<file path="config.mk">
export PLATFORM = ihp-sg13g2
export DESIGN_NAME = uart_receiver_flat
export DESIGN_NICKNAME = d
export VERILOG_FILES = /design/src/rtl/uart_receiver_if.sv /design/src/rtl/uart_receiver.sv /design/src/flat_wrapper.sv
export SDC_FILE = /design/constraint.sdc
export NUM_CORES = 1
export LEC_CHECK = 0
export BUFFER_PORTS_ARGS = -buffer_cell sg13g2_buf_2
export CAP_MARGIN = 20
export CELL_PAD_IN_SITES_DETAIL_PLACEMENT = 0
export CELL_PAD_IN_SITES_GLOBAL_PLACEMENT = 1
export CORE_ASPECT_RATIO = 1.25
export CORE_UTILIZATION = 50
export DETAILED_ROUTE_END_ITERATION = 12
export GPL_ROUTABILITY_DRIVEN = 0
export PLACE_DENSITY = 0.95
export SLEW_MARGIN = 10
export SYNTH_ARGS = -nofsm -noshare
export SYNTH_HDL_FRONTEND = slang
export SYNTH_SLANG_ARGS = --single-unit
</file>
<file path="constraint.sdc">
create_clock -name pclk -period 2.6 [get_ports pclk]
set_input_delay 0.39 -clock pclk [delete_from_list [all_inputs] [get_ports pclk]]
set_output_delay 0.39 -clock pclk [all_outputs]
set_load 0.03 [all_outputs]
</file>
<file path="src/rtl/uart_receiver_if.sv">
// Receive-path result bundle: the deframed byte, its status flags and the busy indication.
// The receiver drives it (master); RBR/LSR logic consumes it (slave).
interface uart_receiver_if;
  logic [7:0] rx_data;
  logic       rx_valid;
  logic       pe;
  logic       fe;
  logic       bi;
  logic       rx_busy;

  modport master (output rx_data, rx_valid, pe, fe, bi, rx_busy);
  modport slave  (input  rx_data, rx_valid, pe, fe, bi, rx_busy);
endinterface

</file>
<file path="src/rtl/uart_receiver.sv">
// UART receive path: oversampled start/data/parity/stop deframing with PE/FE/BI status.
// Define UART_RX_MAJORITY_EN for 2-of-3 majority bit sampling around the bit centre.
module uart_receiver #(
  parameter int OVERSAMPLE  = 16,
  parameter int SYNC_STAGES = 2
) (
  input  logic       pclk,
  input  logic       presetn,
  input  logic       urrst,
  input  logic       rx_edge,
  input  logic       uart_rxd,
  input  logic       loop,
  input  logic       loop_txd,
  input  logic [1:0] wls,
  input  logic       pen,
  input  logic       eps,
  input  logic       sp,
  uart_receiver_if.master rx
);

  localparam int CW = $clog2(OVERSAMPLE);
  localparam logic [CW-1:0] MID_CNT = CW'(OVERSAMPLE / 2 - 1);

  typedef enum logic [2:0] {
    IDLE,
    START,
    DATA,
    PARITY,
    STOP,
    BREAK_WAIT
  } state_t;

  // Input synchronizer; idles high so reset never looks like a start bit.
  genvar gi;
  generate
    for (gi = 0; gi < SYNC_STAGES; gi++) begin : g_sync
      logic stage_reg;
      if (gi == 0) begin : g_first
        always_ff @(posedge pclk or negedge presetn) begin
          if (!presetn) stage_reg <= 1'b1;
          else          stage_reg <= uart_rxd;
        end
      end else begin : g_rest
        always_ff @(posedge pclk or negedge presetn) begin
          if (!presetn) stage_reg <= 1'b1;
          else          stage_reg <= g_sync[gi-1].stage_reg;
        end
      end
    end
  endgenerate

  logic rxd_sync;
  logic line;
  logic bit_val;
  assign rxd_sync = g_sync[SYNC_STAGES-1].stage_reg;
  assign line     = loop ? loop_txd : rxd_sync;

  state_t          state_reg;
  logic [CW-1:0]   cnt_reg;

`ifdef UART_RX_MAJORITY_EN
  localparam logic [CW-1:0] EARLY_CNT = CW'(OVERSAMPLE / 2 - 2);
  localparam logic [CW-1:0] DEC_CNT   = CW'(OVERSAMPLE / 2);
  logic s_early_reg;
  logic s_mid_reg;

  // Samples one tick before and at the centre; the third vote is the live line.
  always_ff @(posedge pclk or negedge presetn) begin
    if (!presetn) begin
      s_early_reg <= 1'b0;
      s_mid_reg   <= 1'b0;
    end else if (urrst) begin
      s_early_reg <= 1'b0;
      s_mid_reg   <= 1'b0;
    end else if (rx_edge && state_reg != IDLE) begin
      if (cnt_reg == EARLY_CNT) s_early_reg <= line;
      if (cnt_reg == MID_CNT)   s_mid_reg   <= line;
    end
  end

  assign bit_val = (s_early_reg & s_mid_reg) | (s_early_reg & line) | (s_mid_reg & line);
`else
  localparam logic [CW-1:0] DEC_CNT = MID_CNT;
  assign bit_val = line;
`endif

  logic [7:0] shift_reg;
  logic [2:0] bit_idx_reg;
  logic [1:0] wls_l_reg;
  logic       pen_l_reg;
  logic       eps_l_reg;
  logic       sp_l_reg;
  logic       par_bit_reg;
  logic       pe_pend_reg;
  logic [7:0] rx_data_reg;
  logic       rx_valid_reg;
  logic       pe_reg;
  logic       fe_reg;
  logic       bi_reg;
  logic       busy_reg;

  logic decide;
  logic brk;
  assign decide = (cnt_reg == DEC_CNT);
  assign brk    = (shift_reg == 8'h00) && (!pen_l_reg || !par_bit_reg) && !bit_val;

  always_ff @(posedge pclk or negedge presetn) begin
    if (!presetn) begin
      state_reg    <= IDLE;
      cnt_reg      <= '0;
      shift_reg    <= '0;
      bit_idx_reg  <= '0;
      wls_l_reg    <= '0;
      pen_l_reg    <= 1'b0;
      eps_l_reg    <= 1'b0;
      sp_l_reg     <= 1'b0;
      par_bit_reg  <= 1'b0;
      pe_pend_reg  <= 1'b0;
      rx_data_reg  <= '0;
      rx_valid_reg <= 1'b0;
      pe_reg       <= 1'b0;
      fe_reg       <= 1'b0;
      bi_reg       <= 1'b0;
      busy_reg     <= 1'b0;
    end else if (urrst) begin
      state_reg    <= IDLE;
      cnt_reg      <= '0;
      shift_reg    <= '0;
      bit_idx_reg  <= '0;
      wls_l_reg    <= '0;
      pen_l_reg    <= 1'b0;
      eps_l_reg    <= 1'b0;
      sp_l_reg     <= 1'b0;
      par_bit_reg  <= 1'b0;
      pe_pend_reg  <= 1'b0;
      rx_data_reg  <= '0;
      rx_valid_reg <= 1'b0;
      pe_reg       <= 1'b0;
      fe_reg       <= 1'b0;
      bi_reg       <= 1'b0;
      busy_reg     <= 1'b0;
    end else begin
      rx_valid_reg <= 1'b0;
      if (rx_edge) begin
        cnt_reg <= cnt_reg + 1'b1;
        case (state_reg)
          IDLE: begin
            cnt_reg <= '0;
            if (!line) begin
              state_reg   <= START;
              busy_reg    <= 1'b1;
              wls_l_reg   <= wls;
              pen_l_reg   <= pen;
              eps_l_reg   <= eps;
              sp_l_reg    <= sp;
              shift_reg   <= '0;
              bit_idx_reg <= '0;
              par_bit_reg <= 1'b0;
              pe_pend_reg <= 1'b0;
            end
          end
          START: begin
            if (decide) begin
              if (bit_val) begin
                state_reg <= IDLE;
                busy_reg  <= 1'b0;
              end else begin
                state_reg <= DATA;
              end
            end
          end
          DATA: begin
            if (decide) begin
              shift_reg[bit_idx_reg] <= bit_val;
              bit_idx_reg            <= bit_idx_reg + 1'b1;
              if (bit_idx_reg == 3'd4 + {1'b0, wls_l_reg})
                state_reg <= pen_l_reg ? PARITY : STOP;
            end
          end
          PARITY: begin
            if (decide) begin
              par_bit_reg <= bit_val;
              // {sp,eps}: odd, even, stick-1, stick-0
              case ({sp_l_reg, eps_l_reg})
                2'b00:   pe_pend_reg <= ~(^shift_reg ^ bit_val);
                2'b01:   pe_pend_reg <= ^shift_reg ^ bit_val;
                2'b10:   pe_pend_reg <= ~bit_val;
                default: pe_pend_reg <= bit_val;
              endcase
              state_reg <= STOP;
            end
          end
          STOP: begin
            if (decide) begin
              rx_valid_reg <= 1'b1;
              rx_data_reg  <= shift_reg;
              pe_reg       <= pen_l_reg & pe_pend_reg;
              fe_reg       <= ~bit_val;
              bi_reg       <= brk;
              state_reg    <= brk ? BREAK_WAIT : IDLE;
              busy_reg     <= brk;
            end
          end
          BREAK_WAIT: begin
            if (line) begin
              state_reg <= IDLE;
              busy_reg  <= 1'b0;
            end
          end
          default: begin
            state_reg <= IDLE;
            busy_reg  <= 1'b0;
          end
        endcase
      end
    end
  end

  assign rx.rx_data  = rx_data_reg;
  assign rx.rx_valid = rx_valid_reg;
  assign rx.pe       = pe_reg;
  assign rx.fe       = fe_reg;
  assign rx.bi       = bi_reg;
  assign rx.rx_busy  = busy_reg;

endmodule
</file>
<file path="src/flat_wrapper.sv">
// flat-port wrapper written by rule: the top's interface ports become plain ports
module uart_receiver_flat 
#(
  parameter int OVERSAMPLE  = 16,
  parameter int SYNC_STAGES = 2
)
  (pclk, presetn, urrst, rx_edge, uart_rxd, loop, loop_txd, wls, pen, eps, sp, rx_rx_data, rx_rx_valid, rx_pe, rx_fe, rx_bi, rx_rx_busy);
  uart_receiver_if rx_i ();
  input  logic pclk;
  input  logic presetn;
  input  logic urrst;
  input  logic rx_edge;
  input  logic uart_rxd;
  input  logic loop;
  input  logic loop_txd;
  input  logic [1:0] wls;
  input  logic pen;
  input  logic eps;
  input  logic sp;
  output wire logic [$bits(rx_i.rx_data)-1:0] rx_rx_data;
  output wire logic [$bits(rx_i.rx_valid)-1:0] rx_rx_valid;
  output wire logic [$bits(rx_i.pe)-1:0] rx_pe;
  output wire logic [$bits(rx_i.fe)-1:0] rx_fe;
  output wire logic [$bits(rx_i.bi)-1:0] rx_bi;
  output wire logic [$bits(rx_i.rx_busy)-1:0] rx_rx_busy;
  assign rx_rx_data = rx_i.rx_data;
  assign rx_rx_valid = rx_i.rx_valid;
  assign rx_pe = rx_i.pe;
  assign rx_fe = rx_i.fe;
  assign rx_bi = rx_i.bi;
  assign rx_rx_busy = rx_i.rx_busy;
  uart_receiver #(.OVERSAMPLE(OVERSAMPLE), .SYNC_STAGES(SYNC_STAGES)) u_core (.pclk(pclk), .presetn(presetn), .urrst(urrst), .rx_edge(rx_edge), .uart_rxd(uart_rxd), .loop(loop), .loop_txd(loop_txd), .wls(wls), .pen(pen), .eps(eps), .sp(sp), .rx(rx_i));
endmodule
</file>
==> metrics.md, run 1 <==
| Metric | Value |
|---|---|
| Outcome | `complete, no violations` |
| Worst clock skew | `between 0.005 and 0.006 ns` |
| Clock slew seen by the registers of the worst setup and hold paths | `0.04 ns` |
| Setup TNS | `0 ns` |
| Top post-synthesis cells by area | `dfrbpq_1 50%, o21ai_1 7.1%, nand2_1 6.3%, a21oi_1 6.0%, nor2_1 3.7%` |
| VDD IR-drop max | `2.952 mV` |
| Post-synthesis xor/xnor area fraction | `4.048%` |
| Tcrit/Tclk final | `61.06%` |
| Number of gates resized after CTS | `0` |
| Syn Area/Cell | `approximately 16 um^2` |
| Post-synth top flop | `dfrbpq_1` |
| Worst slew margin | `87.01%` |
| Mux cell area share after synthesis | `0.4600%` |
| Total power | `1222 uW` |
| Unrepaired setup endpoints after global routing | `no` |
| Largest family of logic cells by synthesized area | `simple AND/OR/NAND/NOR gates` |
| Dpl cells | `roughly 290` |
| First DRT Iteration DRCs | `approximately 160` |
| # fillers | `431` |
| Worst path cell trace | `and2_1 -> nand3b_1 -> a221oi_1 -> nor2_1 -> buf_1 -> o21ai_1 -> o21ai_1` |
| Tapcell Cnt | `0` |
| Die height | `134.3 um` |
| Setup Crit Path Kind | `register to register` |
| Flops & latches, synth | `40` |
| Drt wl/cell | `22.09 um` |
| Crit-path max FO | `8` |
| Syn Nets | `~270` |
| Post-CTS setup repair buffer count | `0` |
| Max Slew Vio Count | `0` |
| CP most frequent cell | `o21ai_1` |
| Share of layout cells above drive strength 1 | `~14%` |
| Crit-path leading delay family | `simple AND/OR/NAND/NOR gates` |
| P_leak | `0.2079 uW` |
| Via count | `1871` |
| Least-Margin Pin Slew | `0.3257 ns` |
| Max frequency | `0.6299 GHz` |
| Area of placed instances | `4189 um^2` |
| Yosys top cell area share | `49.68%` |
| Cell variety after synth | `30` |
| First-pass GRT wire length | `~11000 um` |
| Sequential fraction of the synthesis area | `49.68%` |
| Max-fanout violation count | `0` |
| CP peak stage delay | `0.32 ns` |
| Cell Count, Final, Fillers Out | `294` |
| Crit path required time | `2.70 ns` |
| Largest net degree at the start of global routing | `9` |
| Syn Inst Count | `~250` |
| CP max-delay cell | `a221oi_1` |
| Ports | `25` |
| Routed Antenna Nets | `0` |
| Antenna violations before repair | `0` |
| Hpwl dp | `5099 um` |
| Design area | `4320 um^2` |
| CTS H-tree depth | `3` |
| GRT Util Overall | `~6.3%` |
| Wire length on Metal3 | `~2700 um` |
| WP buf/inv | `1` |
| Complex-gate fraction of the synthesized area | `roughly 17%` |
| Area growth from synthesis to layout | `9.522%` |
| Nets | `308` |
| Max-cap violations | `0` |
| DRT Pass-1 Iters | `4` |
| Crit start category | `register` |
| Die width | `114.4 um` |
| Post-Synthesis Cell Area | `3945 um^2` |
| Critical path arrival | `1.68 ns` |
| Effective utilization at floorplan | `about 53%` |
| Synth warn | `1` |
| Vias per cell | `approximately 6.4` |
| Diode count | `0` |
| Clock sinks | `40` |
| CTS Buf Count | `9` |
| DR DRC count | `0` |
| # setup viols final | `0` |
| Total grt overflow | `0` |
| Most frequent cell after synthesis | `dfrbpq_1` |
| Tmin final | `1.588 ns` |
| Simple logic cell fraction of the synthesized area | `a little under a quarter` |
| Worst-Skew Late Latency | `about 0.22 ns` |
| CP Capture Type | `register` |
| Wire length on Metal4 | `314 um` |
| Port bufs | `24` |
| Die area | `15370 um^2` |
| Final wirelength | `about 6500 um` |
| Core area | `7439 um^2` |
| Root buffer cell | `buf_4` |
| Final Hold Vio Count | `0` |
| Hold Path Class | `register to register` |
| Rows | `25` |
| Post-synth top cells | `40 x dfrbpq_1, 34 x nand2_1, 31 x o21ai_1` |
| DRT Metal2 WL | `3477 um` |
| Post-synth top area cell | `dfrbpq_1` |
| PwrDens | `between 200 and 300 nW/um^2` |
| TritonCTS clock tree | `done` |
| Clk buf depth | `2` |
| Hold Buf Count CTS | `0` |
| Vias in the first global route | `1849` |
## power breakdown
part / internal, uW / total (uW) / switching, uW
registers: 852 / 863 / 10.2
logic: 39.3 / 110 / 71.0
clock network: 127 / 249 / 123
## cell type report
class,count,area [um^2],share of cell area [%]
clock buffer,9,130.6,3.024
multi-input combinational,190,1800,41.66
timing repair buffer,44,364.7,8.442
inverter,11,65.32,1.512
sequential,40,1960,45.36
## per-stage QoR
| stage | hold slack [ns] | util (%) | setup WS (ns) |
|---|---|---|---|
| final | 0.1966 | 58.07 | 1.012 |
| after global routing | 0.1985 | 58.07 | 0.7955 |
| after CTS | 0.1988 | 58.07 | 1.024 |
| after detailed placement | 0.1880 | 56.32 | 1.039 |
| after global placement | 0.1856 | 56.32 | 1.097 |
| after floorplan | 0.1836 | - | 1.341 |
## placed cells by master (no fill, tap or decap), drive strengths merged
master  count
xor2        4
nand2      34
and4        1
or4         1
nand4       4
nor2       20
nand3b      1
or3         1
and2        3
nor3       14
a221oi      3
inv        11
nor4        3
nand3      11
nor2b       3
a21oi      27
xnor2       7
buf        53
or2         2
mux2        1
o21ai      31
a21o        4
nand2b     10
dfrbpq     40
a22oi       5
## path summary, 6_finish.rpt
| kind | from | endpoint | slack [ns] | cells past startpoint |
|---|---|---|---|---|
| max reg2reg | u_core.cnt_reg[0] | u_core.shift_reg[3] | 1.01 | 7 |
| min | u_core.g_sync[0].stage_reg | u_core.g_sync[1].stage_reg | 0.20 | 0 |
| min reg2reg | u_core.g_sync[0].stage_reg | u_core.g_sync[1].stage_reg | 0.20 | 0 |
| max in group asynchronous | presetn | u_core.state_reg[0] | 1.57 | 4 |
| min in group asynchronous | presetn | u_core.bit_idx_reg[1] | 0.37 | 1 |
| max | u_core.cnt_reg[0] | u_core.shift_reg[3] | 1.01 | 7 |
## cell families after synthesis
group	count (synthesis)
flops	40
xor+xnor	11
buf+inv	24
mux	1
simple gates	108
compound gates	70
## routing by layer
metal	vias up	share of wire [%]	global-route usage, %
Metal5	-	0.077	0
Metal1	994	-	-
Metal3	46	42	9.137
Metal2	829	54	16.85
Metal4	2	4.8	0
Power figures use the tool's default switching activity.
==> inputs of run 2 (changes only) <==
--- a/config.mk
+++ b/config.mk
@@ -5,15 +5,16 @@
 export SDC_FILE = /design/constraint.sdc
 export NUM_CORES = 1
 export LEC_CHECK = 0
+export ABC_AREA = 1
 export BUFFER_PORTS_ARGS = -buffer_cell sg13g2_buf_2
 export CAP_MARGIN = 20
 export CELL_PAD_IN_SITES_DETAIL_PLACEMENT = 0
 export CELL_PAD_IN_SITES_GLOBAL_PLACEMENT = 1
 export CORE_ASPECT_RATIO = 1.25
-export CORE_UTILIZATION = 50
+export CORE_UTILIZATION = 46
 export DETAILED_ROUTE_END_ITERATION = 12
 export GPL_ROUTABILITY_DRIVEN = 0
-export PLACE_DENSITY = 0.95
+export PLACE_DENSITY = 0.93
 export SLEW_MARGIN = 10
 export SYNTH_ARGS = -nofsm -noshare
 export SYNTH_HDL_FRONTEND = slang
==> constraint.sdc (replaced) <==
create_clock -name pclk -period 1.5 [get_ports pclk]
set_input_delay 0.225 -clock pclk [delete_from_list [all_inputs] [get_ports pclk]]
set_output_delay 0.225 -clock pclk [all_outputs]
set_load 0.03 [all_outputs]
==> run 2 against run 1 <==
Clock power rose by 81%. Design area down 0.63%. Synthesized cell count up 2.4%. Maximum frequency rose by 30%. Critical endpoint is now u_core.rx.rx_data[7]. First-iteration DRC count shrank 27%. Routed wire length fell by 4.9%. Sequential power is 94% higher. Clock-buffer cell count unchanged. Via count decreased by 7.7%. Critical path depth unchanged. Total power grew 110%.
==> metrics.md, run 2 <==
| Metric | Value |
|---|---|
| First DRT Iteration DRCs | `118` |
| DR DRC count | `0` |
| Diode count | `0` |
| Cell variety after synth | `25` |
| Least-Margin Pin Slew | `roughly 0.25 ns` |
| Nets | `between 300 and 400` |
| Flops & latches, synth | `40` |
| Commonest non-fill, non-tap cells in the layout | `52 x nand2_1, 40 x dfrbpq_1, 38 x o21ai_1` |
| Syn Nets | `approximately 270` |
| Post-Synthesis Cell Area | `3885 um^2` |
| Core area | `8020 um^2` |
| Area growth from synthesis to layout | `10.51%` |
| Max Slew Vio Count | `0` |
| # setup viols final | `0` |
| Synth warn | `1` |
| CTS Buf Count | `9` |
| Tcrit/Tclk final | `between 80% and 90%` |
| Clock sinks | `40` |
| Worst slew margin | `89.95%` |
| Effective utilization at floorplan | `around half` |
| Setup TNS | `0 ns` |
| Sequential fraction of the synthesis area | `50.45%` |
| Die area | `16140 um^2` |
| Largest net degree at the start of global routing | `9` |
| DRT Pass-1 Iters | `4` |
| Port bufs | `24` |
| Post-synth top area cell | `dfrbpq_1` |
| Clk buf depth | `2` |
| Worst clock skew | `0.006232 ns` |
| Hpwl dp | `around 4800 um` |
| Setup Crit Path Kind | `register to register` |
| Total grt overflow | `0` |
| Vias per cell | `5.644` |
| Drt wl/cell | `20.19 um` |
| Worst-Skew Late Latency | `0.23 ns` |
| Rows | `26` |
| Commonest non-fill, non-tap cell in the layout | `nand2_1` |
| TritonCTS clock tree | `done` |
| Final Hold Vio Count | `0` |
| Pre-CTS setup slack | `~0.23 ns` |
| Root buffer cell | `buf_4` |
| PwrDens | `608.7 nW/um^2` |
| Tmin final | `1.224 ns` |
| Unrepaired setup endpoints after global routing | `no` |
| Crit path required time | `roughly 1.6 ns` |
| Post-synth top cells | `52 x nand2_1, 40 x dfrbpq_1, 38 x o21ai_1` |
| Clock slew seen by the registers of the worst setup and hold paths | `roughly 0.04 ns` |
| Top post-synthesis cells by area | `dfrbpq_1 50%, nand2_1 9.7%, o21ai_1 8.9%, inv_1 4.6%, nand3_1 4.4%` |
| Max-cap violations | `0` |
| Antenna violations before repair | `0` |
| Number of gates resized after CTS | `0` |
| Syn Inst Count | `260` |
| Critical path arrival | `1.31 ns` |
| Yosys top cell area share | `50.45%` |
| Post-CTS setup repair buffer count | `0` |
| Die height | `137.7 um` |
| P_leak | `around 0.24 uW` |
| Vias in the first global route | `about 1700` |
| Share of layout cells above drive strength 1 | `17.97%` |
| Outcome | `complete, no violations` |
| Most frequent cell after synthesis | `nand2_1` |
| GRT Util Overall | `5.696%` |
| Hold Buf Count CTS | `0` |
| CP Capture Type | `register` |
| Max-fanout violation count | `0` |
| Crit-path max FO | `8` |
| Syn Area/Cell | `approximately 15 um^2` |
| Die width | `117.2 um` |
| CTS H-tree depth | `3` |
| VDD IR-drop max | `8.132 mV` |
| Setup ws final | `between 0.2 and 0.3 ns` |
| Max frequency | `0.8173 GHz` |
| Routed Antenna Nets | `0` |
| Final wirelength | `about 6200 um` |
| Ports | `25` |
| Tapcell Cnt | `0` |
| First-pass GRT wire length | `10260 um` |
| Hold Path Class | `input port to register` |
| Post-synth top flop | `dfrbpq_1` |
| Crit start category | `register` |
| Via count | `~1700` |
run 2: changes by cell type after synthesis, moves of 4 or more:
cell / delta
nor2b_1: +4
a21oi_1: -18
a21o_1: -4
buf_1: -8
nor3_1: -6
inv_1: +23
nor2_1: -11
nand2b_1: -4
nor2_2: +6
nand3_1: +8
o21ai_1: +7
nand2_1: +18
nand2_2: +6
run 2: area by class of cell:
type                            instances  area (um^2)
Inverter                               37        226.8
Multi-Input combinational cell        180         1642
Fill cell                             501         3727
Timing Repair Buffer                   40        333.9
Clock buffer                            9        130.6
Sequential cell                        40         1960
run 2: cells by family after synthesis:
kind of cell,share of synthesized area (%)
DFF,50.45
AOI/OAI and AO/OA,12.61
buffers and inverters,7.287
xor gates and xnor gates,2.989
and+or+nand+nor,26.67
run 2: critical path, stage by stage, from the launching register on:
cell	delay (ns)
dfrbpq_1	0.26
inv_1	0.08
nor3_2	0.14
nand3_1	0.17
nor2_2	0.13
inv_2	0.05
buf_1	0.14
o21ai_1	0.11
run 2: final timing paths:
kind                                              end  depth (start not counted)                  startpoint  slack [ns]
max                              u_core.rx.rx_data[7]                          7         u_core.state_reg[2]        0.28
min in group asynchronous  u_core.g_sync[1].stage_reg                          1                     presetn        0.23
max reg2reg                      u_core.rx.rx_data[7]                          7         u_core.state_reg[2]        0.28
max in group asynchronous        u_core.rx.rx_data[5]                          3                     presetn        0.82
min                        u_core.g_sync[0].stage_reg                          2                    uart_rxd         0.1
min reg2reg                u_core.g_sync[1].stage_reg                          0  u_core.g_sync[0].stage_reg        0.21
run 2: metrics by stage:
| stage | area [um^2] | instances | power (uW) | utilization [%] | hold slack, ns |
|---|---|---|---|---|---|
| 2_1_floorplan | 3885 | 260 | 2062 | - | 0.1836 |
| 3_3_place_gp | 4162 | 297 | 2175 | 51.90 | 0.1861 |
| 3_5_place_dp | 4162 | 297 | 2178 | 51.90 | 0.1967 |
| 4_1_cts | 4293 | 306 | 2627 | 53.53 | 0.08590 |
| 5_1_grt | 4293 | 306 | 2748 | 53.53 | 0.07329 |
| 6_report | 4293 | 306 | 2613 | 53.53 | 0.09858 |
run 2: where the power goes:
group	switching, uW	internal (uW)
Combinational	317	175
Sequential	79.2	1590
Clock	230	220
run 2: per-layer routing:
metal / wire length (um) / up-vias / GRT usage [%]
Metal1: - / 974 / -
Metal3: 2583 / 32 / 8.634
Metal2: 3481 / 721 / 14.93
Metal5: 0 / - / 0
Metal4: 112 / 0 / 0
